===== src/rtl/VX_gpu_pkg.sv =====
// VX_gpu_pkg: execute-unit lane indices and ex_type width shared by the issue slice
package VX_gpu_pkg;
  localparam int EX_BITS      = 2;
  localparam int EX_ALU       = 0;
  localparam int EX_LSU       = 1;
  localparam int EX_SFU       = 2;
  localparam int EX_VPU       = 3;
  localparam int NUM_EX_UNITS = 4;
endpackage


===== src/rtl/vx_vdispatch_lane.sv =====
// vx_vdispatch_lane: 2-entry elastic FIFO with registered flags (i_push/i_data in, o_valid/o_data/i_ready out, o_full to dispatcher)
module vx_vdispatch_lane #(
  parameter int W = 65
) (
  input  logic         clk,
  input  logic         reset,
  input  logic         i_push,
  input  logic [W-1:0] i_data,
  input  logic         i_ready,
  output logic         o_full,
  output logic         o_valid,
  output logic [W-1:0] o_data
);
  logic [W-1:0] r_h, r_t;
  logic r_v, r_f, w_pop;
  assign w_pop   = r_v && i_ready;
  assign o_valid = r_v;
  assign o_full  = r_f;
  assign o_data  = r_h;
  always_ff @(posedge clk or posedge reset) begin
    if (reset) begin
      r_v <= 1'b0;
      r_f <= 1'b0;
      r_h <= '0;
      r_t <= '0;
    end else begin
      r_v <= r_f || i_push || (r_v && !w_pop);
      r_f <= r_f ? !w_pop : (r_v && i_push && !w_pop);
      if (i_push && (!r_v || (w_pop && !r_f))) r_h <= i_data;
      else if (w_pop && r_f) r_h <= r_t;
      if (i_push && r_v && !w_pop) r_t <= i_data;
    end
  end
`ifndef SYNTHESIS
  a_no_overflow: assert property (@(posedge clk) disable iff (reset) !(i_push && r_f))
    else $error("vx_vdispatch_lane: push into full lane");
`endif
endmodule


===== src/rtl/vx_vdispatch.sv =====
// vx_vdispatch: routes collector beats (in_*) to per-unit lane FIFOs (out_*) with packet locking, sticky route_err and perf_stalls
module vx_vdispatch import VX_gpu_pkg::*; #(
  parameter string INSTANCE_ID = "",
  parameter int    ISSUE_ID    = 0,
  parameter int    NUM_LANES   = NUM_EX_UNITS,
  parameter int    DATAW       = 64,
  parameter int    EX_BITS     = VX_gpu_pkg::EX_BITS,
  parameter int    PERF_W      = 16
) (
  input  logic                       clk,
  input  logic                       reset,
  input  logic                       in_valid,
  input  logic [DATAW-1:0]           in_data,
  input  logic [EX_BITS-1:0]         in_ex_type,
  input  logic                       in_eop,
  output logic                       in_ready,
  output logic [NUM_LANES-1:0]       out_valid,
  output logic [NUM_LANES*DATAW-1:0] out_data,
  output logic [NUM_LANES-1:0]       out_eop,
  input  logic [NUM_LANES-1:0]       out_ready,
  output logic                       route_err,
  output logic [PERF_W-1:0]          perf_stalls
);
  localparam int LW = $clog2(NUM_LANES + 1);
  localparam logic [LW-1:0] LOCK_DROP = LW'(NUM_LANES);
  typedef enum logic {S_IDLE, S_OPEN} state_t;
  state_t r_state;
  logic [LW-1:0] r_lock, w_tgt;
  logic [NUM_LANES-1:0] w_full, w_push;
  logic [NUM_LANES:0] w_busy;
  logic [NUM_LANES-1:0][DATAW:0] w_q;
  logic w_legal, w_fire, w_bad, r_err;
  logic [PERF_W-1:0] r_stalls;
  assign w_legal   = int'(in_ex_type) < NUM_LANES;
  assign w_tgt     = (r_state == S_OPEN) ? r_lock : w_legal ? LW'(in_ex_type) : LOCK_DROP;
  assign w_busy    = {1'b0, w_full};
  assign in_ready  = !w_busy[w_tgt];
  assign w_fire    = in_valid && in_ready;
  assign w_bad     = (r_state == S_OPEN) ? (int'(in_ex_type) != int'(r_lock)) : !w_legal;
  assign route_err   = r_err;
  assign perf_stalls = r_stalls;
  for (genvar i = 0; i < NUM_LANES; i++) begin : g_lane
    assign w_push[i] = w_fire && (w_tgt == LW'(i));
    assign out_eop[i] = w_q[i][DATAW];
    assign out_data[i*DATAW +: DATAW] = w_q[i][DATAW-1:0];
    vx_vdispatch_lane #(.W(DATAW + 1)) u_lane (
      .clk     (clk),
      .reset   (reset),
      .i_push  (w_push[i]),
      .i_data  ({in_eop, in_data}),
      .i_ready (out_ready[i]),
      .o_full  (w_full[i]),
      .o_valid (out_valid[i]),
      .o_data  (w_q[i])
    );
  end
  always_ff @(posedge clk or posedge reset) begin
    if (reset) begin
      r_state  <= S_IDLE;
      r_lock   <= '0;
      r_err    <= 1'b0;
      r_stalls <= '0;
    end else begin
      if (w_fire) r_state <= in_eop ? S_IDLE : S_OPEN;
      if (w_fire && r_state == S_IDLE && !in_eop) r_lock <= w_tgt;
      if (w_fire && w_bad) r_err <= 1'b1;
      r_stalls <= r_stalls + PERF_W'(in_valid && !in_ready && !(&r_stalls));
    end
  end
`ifndef SYNTHESIS
  a_hold: assert property (@(posedge clk) disable iff (reset) in_valid && !in_ready |=> $stable(in_data))
    else $error("%s(issue %0d): in_data changed while stalled", INSTANCE_ID, ISSUE_ID);
`endif
endmodule


===== config.mk =====
export PLATFORM = asap7
export DESIGN_NAME = vx_vdispatch
export DESIGN_NICKNAME = d
export VERILOG_FILES = /design/src/rtl/VX_gpu_pkg.sv /design/src/rtl/vx_vdispatch_lane.sv /design/src/rtl/vx_vdispatch.sv
export SDC_FILE = /design/constraint.sdc
export NUM_CORES = 1
export LEC_CHECK = 0
export BUFFER_PORTS_ARGS = -buffer_cell BUFx2_ASAP7_75t_R
export CORE_ASPECT_RATIO = 1.5
export CORE_MARGIN = 1
export CORE_UTILIZATION = 35
export CORNER = BC
export DETAILED_ROUTE_END_ITERATION = 7
export HOLD_SLACK_MARGIN = 12.0
export PLACE_DENSITY = 0.6
export SLEW_MARGIN = 20
export SYNTH_ARGS = -nofsm -noshare
export SYNTH_HDL_FRONTEND = slang
export SYNTH_SLANG_ARGS = --single-unit

===== constraint.sdc =====
# times in ps, capacitances in fF
create_clock -name clk -period 1040 [get_ports clk]
set_clock_uncertainty 10 [all_clocks]
set_input_delay 0 -clock clk [delete_from_list [all_inputs] [get_ports clk]]
set_output_delay 0 -clock clk [all_outputs]
set_load 1 [all_outputs]

==> reports/results.ini, run 1 <==
[worst_setup_path]
start_kind=flip-flop
crit_buf_inv=2
cp_max_fo=40
cp_slowest_cell=DFFASRHQNx1
cp-end-kind=flip-flop
worstPathCellList=INVx1 -> OR4x1 -> NAND3x1 -> OR4x2 -> NOR2x2 -> BUFx3 -> OA21x2
slowest_delay_ps=75
worstPathRequired_ps=1099
cp.arrival_ps=494
worstSetupPathType=flip-flop to flip-flop
crit_family=simple AND/OR/NAND/NOR gates

[synth]
yosys.area.top_type=DFFASRHQNx1
synth.cell_area_um2=400
yosysMostFrequentCell=DFFASRHQNx1
async_flop_share_pct=100
ys_seq_area_share_pct=52.1
synth_cells=2813
ys_types=31
ys_ff_latch=549
synth_top_cell_area_share_pct=52.1
avgSynthCellArea_um2=0.142
synth.area.top_cells=DFFASRHQNx1 (52%), OA21x2 (10%), NAND2x1 (7.5%)
ys_warn_count=1
synth_ff_type=DFFASRHQNx1
synth.top_cells.by_count=DFFASRHQNx1 (549), INVx1 (493), OA21x2 (390)

[pwr]
power_leakage_nw=245
internal-power_mw=2.82
cellPowerDensity_nw_per_um2=8180
ir_drop_mv=2.80
power_switching_share_pct=32.9
power_switching_mw=1.38
clkPwrFrac_pct=14.6
comb_power_share_pct=46.7
pwr-share-seq_pct=38.8

[routing]
wl_mm=10.9
wire_per_inst_um=2.33
firstDrtPassIters=4
dr.first_iter.drc_count=705
antenna_left=0
drc=0
via_count=31478
avgViaCountPerCell=6.73

[sta]
setup_viol=0
fmax_ghz=2.30
report.final.slew_viol_count=0
tns_ps=0
slew_headroom_pct=20.2
tightest_slew_ps=255
finalCritPeriodShare_pct=41.8
rsz0062_at_grt=no
hold_viol_final=0
min_period_ps=434

[floorplan]
die_w_um=29.6
die_area_um2=1280
core_um2=1140
initial_utilization_pct=35.1
io_pins=356
die_h_um=43.4
placementRows=153

[grt]
busiest_layer=M2
grt_pass1_vias=28776
grt_util_m4_pct=2.23
grt_pass1_wl_mm=16.4
grt-ovfl-total=0
grt_util_m2_pct=24.0
grtUsageTotal_pct=9.98
grt_max_degree=111
use_m3_pct=21.0

[finish]
fin_nets=4345
finish.utilization_pct=45.2
drive_gt1_share_pct=41.4
insertedDiodeCount=0
syn2layout_area_growth_pct=28.6

[placed_design]
place.gp.congestion=0.546
io_buffer_count=355
dp_hpwl_mm=6.43

[hold_path]
worstHoldPathType=primary input to flip-flop

[cts]
cts_buffer_depth=3
numCtsBuffers=28
cts_root_buf=BUFx8
cts_num_sinks=549
path_clk_slew_ps=18
cts_max_level=1
cts_tree=built
clkLatencyLatePin_ps=79

[run]
maxCapViolCount=0

[run_status]
status=finished, final reports clean

-- path summary, 6_finish.rpt --
| check | depth (start not counted) | start | end | slack [ps] |
|---|---|---|---|---|
| worst max-delay path | 7 | r_state$_DFFE_PP0P_ | g_lane[0].u_lane.r_t[14]$_DFFE_PP0P_ | 606 |
| worst min-delay path | 9 | in_data[41] | g_lane[3].u_lane.o_data[41]$_DFFE_PP0P_ | 18 |
| worst max register to register | 7 | r_state$_DFFE_PP0P_ | g_lane[0].u_lane.r_t[14]$_DFFE_PP0P_ | 606 |
| worst min register to register | 1 | g_lane[1].u_lane.r_t[64]$_DFFE_PP0P_ | g_lane[1].u_lane.r_t[64]$_DFFE_PP0P_ | 31 |
| max in group asynchronous | 14 | reset | g_lane[2].u_lane.o_data[7]$_DFFE_PP0P_ | 754 |
| min in group asynchronous | 10 | reset | g_lane[3].u_lane.o_data[45]$_DFFE_PP0P_ | 22 |
-- state kept, by name, indices dropped and copies added, names as in the netlist --
| signal | count |
|---|---|
| g_lane.u_lane.o_data | 260 |
| g_lane.u_lane.o_full | 4 |
| g_lane.u_lane.o_valid | 4 |
| g_lane.u_lane.r_t | 260 |
| perf_stalls | 16 |
| r_lock | 3 |
| r_state | 1 |
| route_err | 1 |
-- metrics by stage --
stage                     setup slack [ps]  total power, mW  hold WS (ps)  instance area [µm²]  std cells
after global routing                   594             4.35          15.0                  514       4676
after global placement                 630             3.41          6.57                  448       3918
after detailed placement               629             3.42          5.08                  448       3918
final                                  606             4.20          18.1                  514       4676
after CTS                              614             4.20          12.0                  512       4670
after floorplan                        503             3.05         -7.08                  424       3361
-- power groups by stage --
stage                     logic [mW]  clock network, mW  registers [mW]
after floorplan                 1.41                  0            1.64
after global placement          1.76                  0            1.65
after detailed placement        1.77                  0            1.65
after CTS                       1.95              0.620            1.63
after global routing            2.06              0.640            1.65
final                           1.96              0.612            1.63
-- layout by cell type, fill, tap and decap left out, drive strengths merged --
cell type and count:
BUF 1129, DFFASRHQN 549, TIEHI 549, INV 502, OA21 390, NAND2 342
AO21 337, AND3 151, OR3 77, AND2 74, OA211 66, AOI211 65
XNOR2 16, NOR2 9, AND4 8, OR4 7, NAND3 5, AO221 4
CKINVDC 3, OR5 2, AND5 2, AOI21 2, OAI21 2, OR2 1
OA31 1
-- cells by family after synthesis --
family                 count (synthesis)  synth area share [%]
XOR/XNOR                              16                 0.642
flip-flops                           549                  52.1
other                                  1                0.0109
AO/OA/AOI/OAI                        867                  22.7
AND/OR/NAND/NOR                      678                  15.0
buffers and inverters                702                  9.57
-- repair_timing --
item                                   in CTS  in global routing
endpoints found under the hold margin     952                  0
setup buffers                               0                  0
hold buffers                              700                  0
-- cell type report --
| type | count | area [µm²] |
|---|---|---|
| inverter | 494 | 21.7 |
| sequential | 549 | 208 |
| tie | 549 | 24.0 |
| clock buffer | 41 | 11.2 |
| tap | 383 | 11.2 |
| clock inverter | 11 | 1.74 |
| multi-input combinational | 1561 | 154 |
| timing repair buffer | 1088 | 81.7 |
| fill | 5662 | 624 |
-- worst reg2reg max path, delay by kind of cell (launching register included) --
| kind | cells | stage delay (ps) |
|---|---|---|
| flip-flops | 1 | 75 |
| buffers and inverters | 2 | 80 |
| AO/OA/AOI/OAI | 1 | 86 |
| AND/OR/NAND/NOR | 4 | 175 |
-- routing by layer --
metal  routed length, µm  share of wire [%]
M6                     0                  0
M4                  1130                 10
M3                  5440                 50
M5                   231                2.1
M7                     0                  0
M2                  4080                 38
Note: power is estimated with default switching activity, not from simulation.
==> run 2, diff against run 1 <==
- ABC_AREA: not set -> 1
- clock period: 1040 -> 350 ps (I/O delays scaled with it)
==> reports/results.ini, run 2 <==
[run_status]
status=finished, final reports clean

[placed_design]
dpl_cell_area_um2=472  ; +5.3%
post-place-cells=4275  ; +9.1%
place.gp.congestion=0.564  ; +3.3%
dp_hpwl_mm=7.32  ; +14%
io_buffer_count=355  ; unchanged

[routing]
wl_mm=11.0  ; +1.5%
dr.first_iter.drc_count=630  ; -11%
antenna_left=0  ; unchanged
wire_per_inst_um=2.22  ; -4.8%
drc=0  ; unchanged
avgViaCountPerCell=6.10  ; -9.3%
firstDrtPassIters=5  ; +1
via_count=30419  ; -3.4%

[synth]
ys_warn_count=1  ; unchanged
ys_seq_area_share_pct=49.8  ; -2.2 points
synth.top_cells.by_count=NOR2x1 (1069), DFFASRHQNx1 (549), NAND2x1 (535)
yosys.area.top_type=DFFASRHQNx1
ys_ff_latch=549  ; unchanged
async_flop_share_pct=100  ; unchanged
synth.area.top_cells=DFFASRHQNx1 (50%), NOR2x1 (22%), NAND2x1 (11%)
avgSynthCellArea_um2=0.137  ; -3.3%
synth_top_cell_area_share_pct=49.8  ; -2.2 points
synth_ff_type=DFFASRHQNx1
synth.cell_area_um2=418  ; +4.5%
ys_types=27  ; -13%
yosysMostFrequentCell=NOR2x1
synth_cells=3038  ; +8.0%

[floorplan]
die_w_um=30.2  ; +2.1%
placementRows=156  ; +2.0%
initial_utilization_pct=35.2  ; +0.10 points
io_pins=356  ; unchanged
die_area_um2=1340  ; +4.2%
die_h_um=44.3  ; +2.1%
core_um2=1190  ; +4.2%

[sta]
finalCritPeriodShare_pct=93.7  ; +52 points
tightest_slew_ps=214  ; -40.9 ps
rsz0062_at_grt=no
fmax_ghz=3.05  ; +32%
hold_viol_final=0  ; unchanged
slew_headroom_pct=33.0  ; +13 points
report.final.slew_viol_count=0  ; unchanged
min_period_ps=328  ; -107 ps
setup_viol=0  ; unchanged
tns_ps=0  ; unchanged

[pwr]
pwr-share-seq_pct=41.4  ; +2.6 points
power_switching_mw=4.24  ; +210%
comb_power_share_pct=43.1  ; -3.6 points
ir_drop_mv=5.93  ; +110%
clkPwrFrac_pct=15.5  ; +0.9 points
total_power_mw=11.4  ; +170%
cellPowerDensity_nw_per_um2=21400  ; +160%
power_switching_share_pct=37.1  ; +4.2 points
power_leakage_nw=256  ; +4.4%
internal-power_mw=7.18  ; +150%

[finish]
final_common_cell=NOR2x1
drive_gt1_share_pct=26.2  ; -15 points
final_cell_mix=NOR2x1 (1069), BUFx2 (1011), DFFASRHQNx1 (549), TIEHIx1 (549), NAND2x1 (535)
syn2layout_area_growth_pct=27.5
insertedDiodeCount=0  ; unchanged
instances_no_fill=4984  ; +6.6%
finish.utilization_pct=44.9  ; -0.24 points
stdcell_area_um2=533  ; +3.6%
fin_nets=4646  ; +6.9%
fillers=6254  ; +10%

[cts]
clkLatencyLatePin_ps=79  ; about the same
cts_buffer_depth=3  ; unchanged
path_clk_slew_ps=16  ; -2 ps
cts_tree=built
cts_root_buf=BUFx8
cts_max_level=1  ; unchanged
numCtsBuffers=28  ; unchanged
cts_num_sinks=549  ; unchanged

[worst_setup_path]
cp_max_fo=25  ; -38%
slowest_delay_ps=55  ; -20 ps
cp.arrival_ps=380  ; -114 ps
cp_slowest_cell=DFFASRHQNx1
worstPathRequired_ps=402  ; -698 ps
worstSetupPathType=flip-flop to flip-flop
crit_buf_inv=4  ; +2
crit_family=simple AND/OR/NAND/NOR gates
start_kind=flip-flop
cp-end-kind=flip-flop
worstPathCellList=NAND2x1 -> OAI21x1 -> BUFx2 -> INVx2 -> OAI21x1 -> AOI21x1 -> NOR2x2 -> AND3x4 -> BUFx6f -> NOR2x1 -> AO21x1 -> BUFx2

[grt]
grt_pass1_wl_mm=16.4  ; +0.26%
grtUsageTotal_pct=9.81  ; -0.17 points
grt_max_degree=126  ; +14%
grt_pass1_vias=27736  ; -3.6%
grt-ovfl-total=0  ; unchanged

[run]
maxCapViolCount=0  ; unchanged

[hold_path]
worstHoldPathType=primary input to async pin

## run 2: cell count changes after synthesis, sizes merged, moves of 13 or more
cell / before / now
NOR2: 9 / 1070
OA21: 390 / 5
NAND2: 342 / 540
AND3: 151 / 17
INV: 494 / 376
OR3: 77 / 4
AND2: 74 / 7
AO21: 337 / 270
AOI211: 65 / 0
OA211: 66 / 1
BUF: 208 / 150
XNOR2: 16 / 0
AOI21: 2 / 15
## run 2: worst register-to-register path, stage delays in order (launching register included)
cell and delay, ps:
DFFASRHQNx1 55, NAND2x1 19, OAI21x1 10, BUFx2 22, INVx2 14, OAI21x1 11
AOI21x1 20, NOR2x2 20, AND3x4 39, BUFx6f 56, NOR2x1 12, AO21x1 12
BUFx2 13
## run 2: cell type report
cell class | count | area, µm² | area share (%)
Sequential cell | 549 | 208 | 39.1
Multi-Input combinational cell | 1962 | 175 | 32.8
Timing Repair Buffer | 1106 | 84.9 | 15.9
Tie cell | 549 | 24.0 | 4.51
Inverter | 376 | 16.7 | 3.14
Tap cell | 391 | 11.4 | 2.14
Clock buffer | 38 | 10.5 | 1.98
Clock inverter | 13 | 2.13 | 0.400
## run 2: per-stage QoR
stage	hold WS, ps	setup slack (ps)
final	18.0	22.1
after global placement	10.9	13.3
after floorplan	-7.08	79.5
after detailed placement	11.0	10.5
after CTS	12.1	1.67
after global routing	16.5	13.2
## run 2: worst paths after layout
kind,startpoint,end,slack (ps),depth (start not counted)
min reg2reg,perf_stalls[11]$_DFF_PP0_,perf_stalls[11]$_DFF_PP0_,33,1
max,r_state$_DFFE_PP0P_,g_lane[3].u_lane.r_t[41]$_DFFE_PP0P_,22,12
min in group clk,in_data[43],g_lane[0].u_lane.r_t[43]$_DFFE_PP0P_,22,10
max in group asynchronous,reset,g_lane[3].u_lane.o_data[19]$_DFFE_PP0P_,160,10
max reg2reg,r_state$_DFFE_PP0P_,g_lane[3].u_lane.r_t[41]$_DFFE_PP0P_,22,12
min,reset,perf_stalls[0]$_DFF_PP0_,18,9
## run 2: what timing repair did
| action | CTS | global route |
|---|---|---|
| setup endpoints to repair | 0 | 126 |
| setup buffers | 0 | 3 |
| hold buffers | 655 | 0 |
| hold endpoints to repair | 1098 | 0 |
## run 2: power groups by stage
stage / sequential, mW / combinational [mW] / clock (mW)
CTS: 4.73 / 4.94 / 1.80
floorplan: 4.75 / 3.67 / 0
global placement: 4.78 / 4.60 / 0
global route: 4.78 / 5.21 / 1.86
finish: 4.72 / 4.92 / 1.77
detailed placement: 4.78 / 4.62 / 0
## run 2: cells by family after synthesis
logic type                after synthesis  synth area share (%)
buffers and inverters                 526                  8.42
AOI/OAI and AO/OA                     302                  6.54
xor gates and xnor gates               10                 0.384
and+or+nand+nor                      1650                  34.8
other                                   1                0.0105
DFF                                   549                  49.8
## run 2: layer usage
metal | part of all wire, % | up-vias | wire [µm] | global-route usage, %
M1 | - | 11466 | - | -
M7 | 0 | - | 0 | 0
M6 | 0 | 0 | 0 | 0
M5 | 1.7 | 0 | 190 | 1.20
M3 | 49 | 1609 | 5420 | 20.3
M2 | 40 | 17156 | 4460 | 24.7
M4 | 8.8 | 188 | 975 | 1.72
==> run 3, diff against run 2 <==
- CORE_UTILIZATION: 35 -> 54
- PLACE_DENSITY: 0.6 -> 0.83
==> reports/results.ini, run 3 (synthesis gave the netlist of run 2 again) <==
[floorplan]
io_pins=356  ; unchanged
die_h_um=36.1  ; -19%
die_area_um2=891  ; -33%
core_um2=765  ; -35%
placementRows=125  ; -20%
initial_utilization_pct=54.6  ; +19 points
die_w_um=24.7  ; -18%

[grt]
grtUsageTotal_pct=13.9  ; +4.1 points
grt_max_degree=95  ; -25%
grt_util_m4_pct=2.73  ; +1.0 points
use_m3_pct=30.8  ; +10 points
grt-ovfl-total=0  ; unchanged
grt_pass1_wl_mm=16.0  ; -2.7%
busiest_layer=M2
grt_util_m2_pct=31.7  ; +7.1 points
grt_pass1_vias=28886  ; +4.1%

[cts]
cts_buffer_depth=3  ; unchanged
cts_max_level=1  ; unchanged
numCtsBuffers=27  ; -3.6%
cts_tree=built
cts_root_buf=BUFx8
path_clk_slew_ps=17  ; about the same
cts_num_sinks=549  ; unchanged
clkLatencyLatePin_ps=83  ; +4 ps

[pwr]
power_leakage_nw=255  ; -0.44%
cellPowerDensity_nw_per_um2=21700  ; +1.2%
ir_drop_mv=6.84  ; +15%

[worst_setup_path]
start_kind=flip-flop
cp_max_fo=20  ; -20%
worstSetupPathType=flip-flop to flip-flop
worstPathRequired_ps=401  ; about the same
cp.arrival_ps=397  ; +17 ps
cp-end-kind=flip-flop

[sta]
layout_setup_ws_ps=3.73  ; -18.3 ps
report.final.slew_viol_count=0  ; unchanged
min_period_ps=346  ; +18.3 ps
tns_ps=0  ; unchanged
whs_ps=13.9  ; -4.15 ps
setup_viol=0  ; unchanged
slew_headroom_pct=36.8  ; +3.8 points
fmax_ghz=2.89  ; -5.3%
finalCritPeriodShare_pct=98.9  ; +5.2 points
tightest_slew_ps=202  ; -12.3 ps
rsz0062_at_grt=yes
hold_viol_final=0  ; unchanged

[finish]
fin_nets=4653  ; +0.15%
stdcell_area_um2=527  ; -1.0%
insertedDiodeCount=0  ; unchanged
final_common_cell=NOR2x1
finish.utilization_pct=68.9  ; +24 points
syn2layout_area_growth_pct=26.2
drive_gt1_share_pct=26.3  ; +0.096 points
fillers=3398  ; -46%
final_cell_mix=NOR2x1 (1069), BUFx2 (1021), DFFASRHQNx1 (549), TIEHIx1 (549), NAND2x1 (535)

[run_status]
status=finished, final reports clean

[placed_design]
dpl_cell_area_um2=467  ; -0.96%
place.gp.congestion=0.587  ; +3.9%
io_buffer_count=355  ; unchanged
dpl_worst_slack_ps=30.8  ; +20.3 ps
dp_hpwl_mm=6.57  ; -10%

[routing]
wire_per_inst_um=2.15  ; -3.0%
dr.first_iter.drc_count=581  ; -7.8%
wl_mm=10.4  ; -5.6%
avgViaCountPerCell=6.47  ; +6.1%
drc=0  ; unchanged
via_count=31393  ; +3.2%
firstDrtPassIters=4  ; -1
antenna_left=0  ; unchanged

[run]
maxCapViolCount=0  ; unchanged

[hold_path]
worstHoldPathType=primary input to async pin

-- run 3: layer usage --
metal	wire length, µm	part of all wire [%]
M7	1	0.0096
M6	6	0.058
M5	297	2.8
M4	1440	14
M3	5460	52
M2	3220	31
-- run 3: critical path, cell delays in order (launching register included) --
cell	delay (ps)
DFFASRHQNx1	61
NAND2x1	17
BUFx2	17
OAI21x1	8
BUFx2	23
INVx2	14
AOI21x1	9
OAI21x1	22
AND3x2	33
NAND2x2	27
BUFx12f	31
NOR2x1	12
NOR2x1	12
NAND2x1	11
-- run 3: layout make-up --
| type | instances | area (µm²) | share of cell area [%] |
|---|---|---|---|
| inverters | 376 | 16.7 | 3.17 |
| tie cells | 549 | 24.0 | 4.55 |
| well taps | 250 | 7.29 | 1.38 |
| clock inverters | 13 | 1.71 | 0.324 |
| flip-flops and latches | 549 | 208 | 39.5 |
| repair buffers | 1114 | 85.1 | 16.1 |
| multi-input cells | 1962 | 175 | 33.1 |
| clock buffers | 36 | 9.51 | 1.80 |
-- run 3: through the flow --
step | std cells | total power, mW
2_1_floorplan | 3586 | 8.41
3_3_place_gp | 4135 | 9.31
3_5_place_dp | 4135 | 9.37
4_1_cts | 4848 | 11.4
5_1_grt | 4849 | 11.8
6_report | 4849 | 11.4
-- run 3: power breakdown --
group | leakage (nW) | total (mW) | switching, mW | internal (mW)
Clock | 10.4 | 1.65 | 0.858 | 0.793
Combinational | 181 | 5.03 | 2.70 | 2.34
Sequential | 64.3 | 4.75 | 0.739 | 4.01
-- run 3: what timing repair did --
item | CTS | global route
endpoints found under the hold margin | 1098 | 0
endpoints found under the setup margin | 0 | 33
setup buffers | 0 | 1
hold buffers | 664 | 0
-- run 3: worst paths after layout --
check                           slack, ps  cells past startpoint                 startpoint                                 endpoint
worst min-delay path                   14                      9                      reset   g_lane[3].u_lane.o_data[9]$_DFFE_PP0P_
worst max register to register          4                     13        r_state$_DFFE_PP0P_  g_lane[2].u_lane.o_data[27]$_DFFE_PP0P_
min in group clk                       16                      9                in_data[26]     g_lane[2].u_lane.r_t[26]$_DFFE_PP0P_
worst min register to register         33                      1  perf_stalls[11]$_DFF_PP0_                perf_stalls[11]$_DFF_PP0_
worst max-delay path                    4                     13        r_state$_DFFE_PP0P_  g_lane[2].u_lane.o_data[27]$_DFFE_PP0P_
max in group asynchronous             162                     10                      reset     g_lane[3].u_lane.r_t[60]$_DFFE_PP0P_
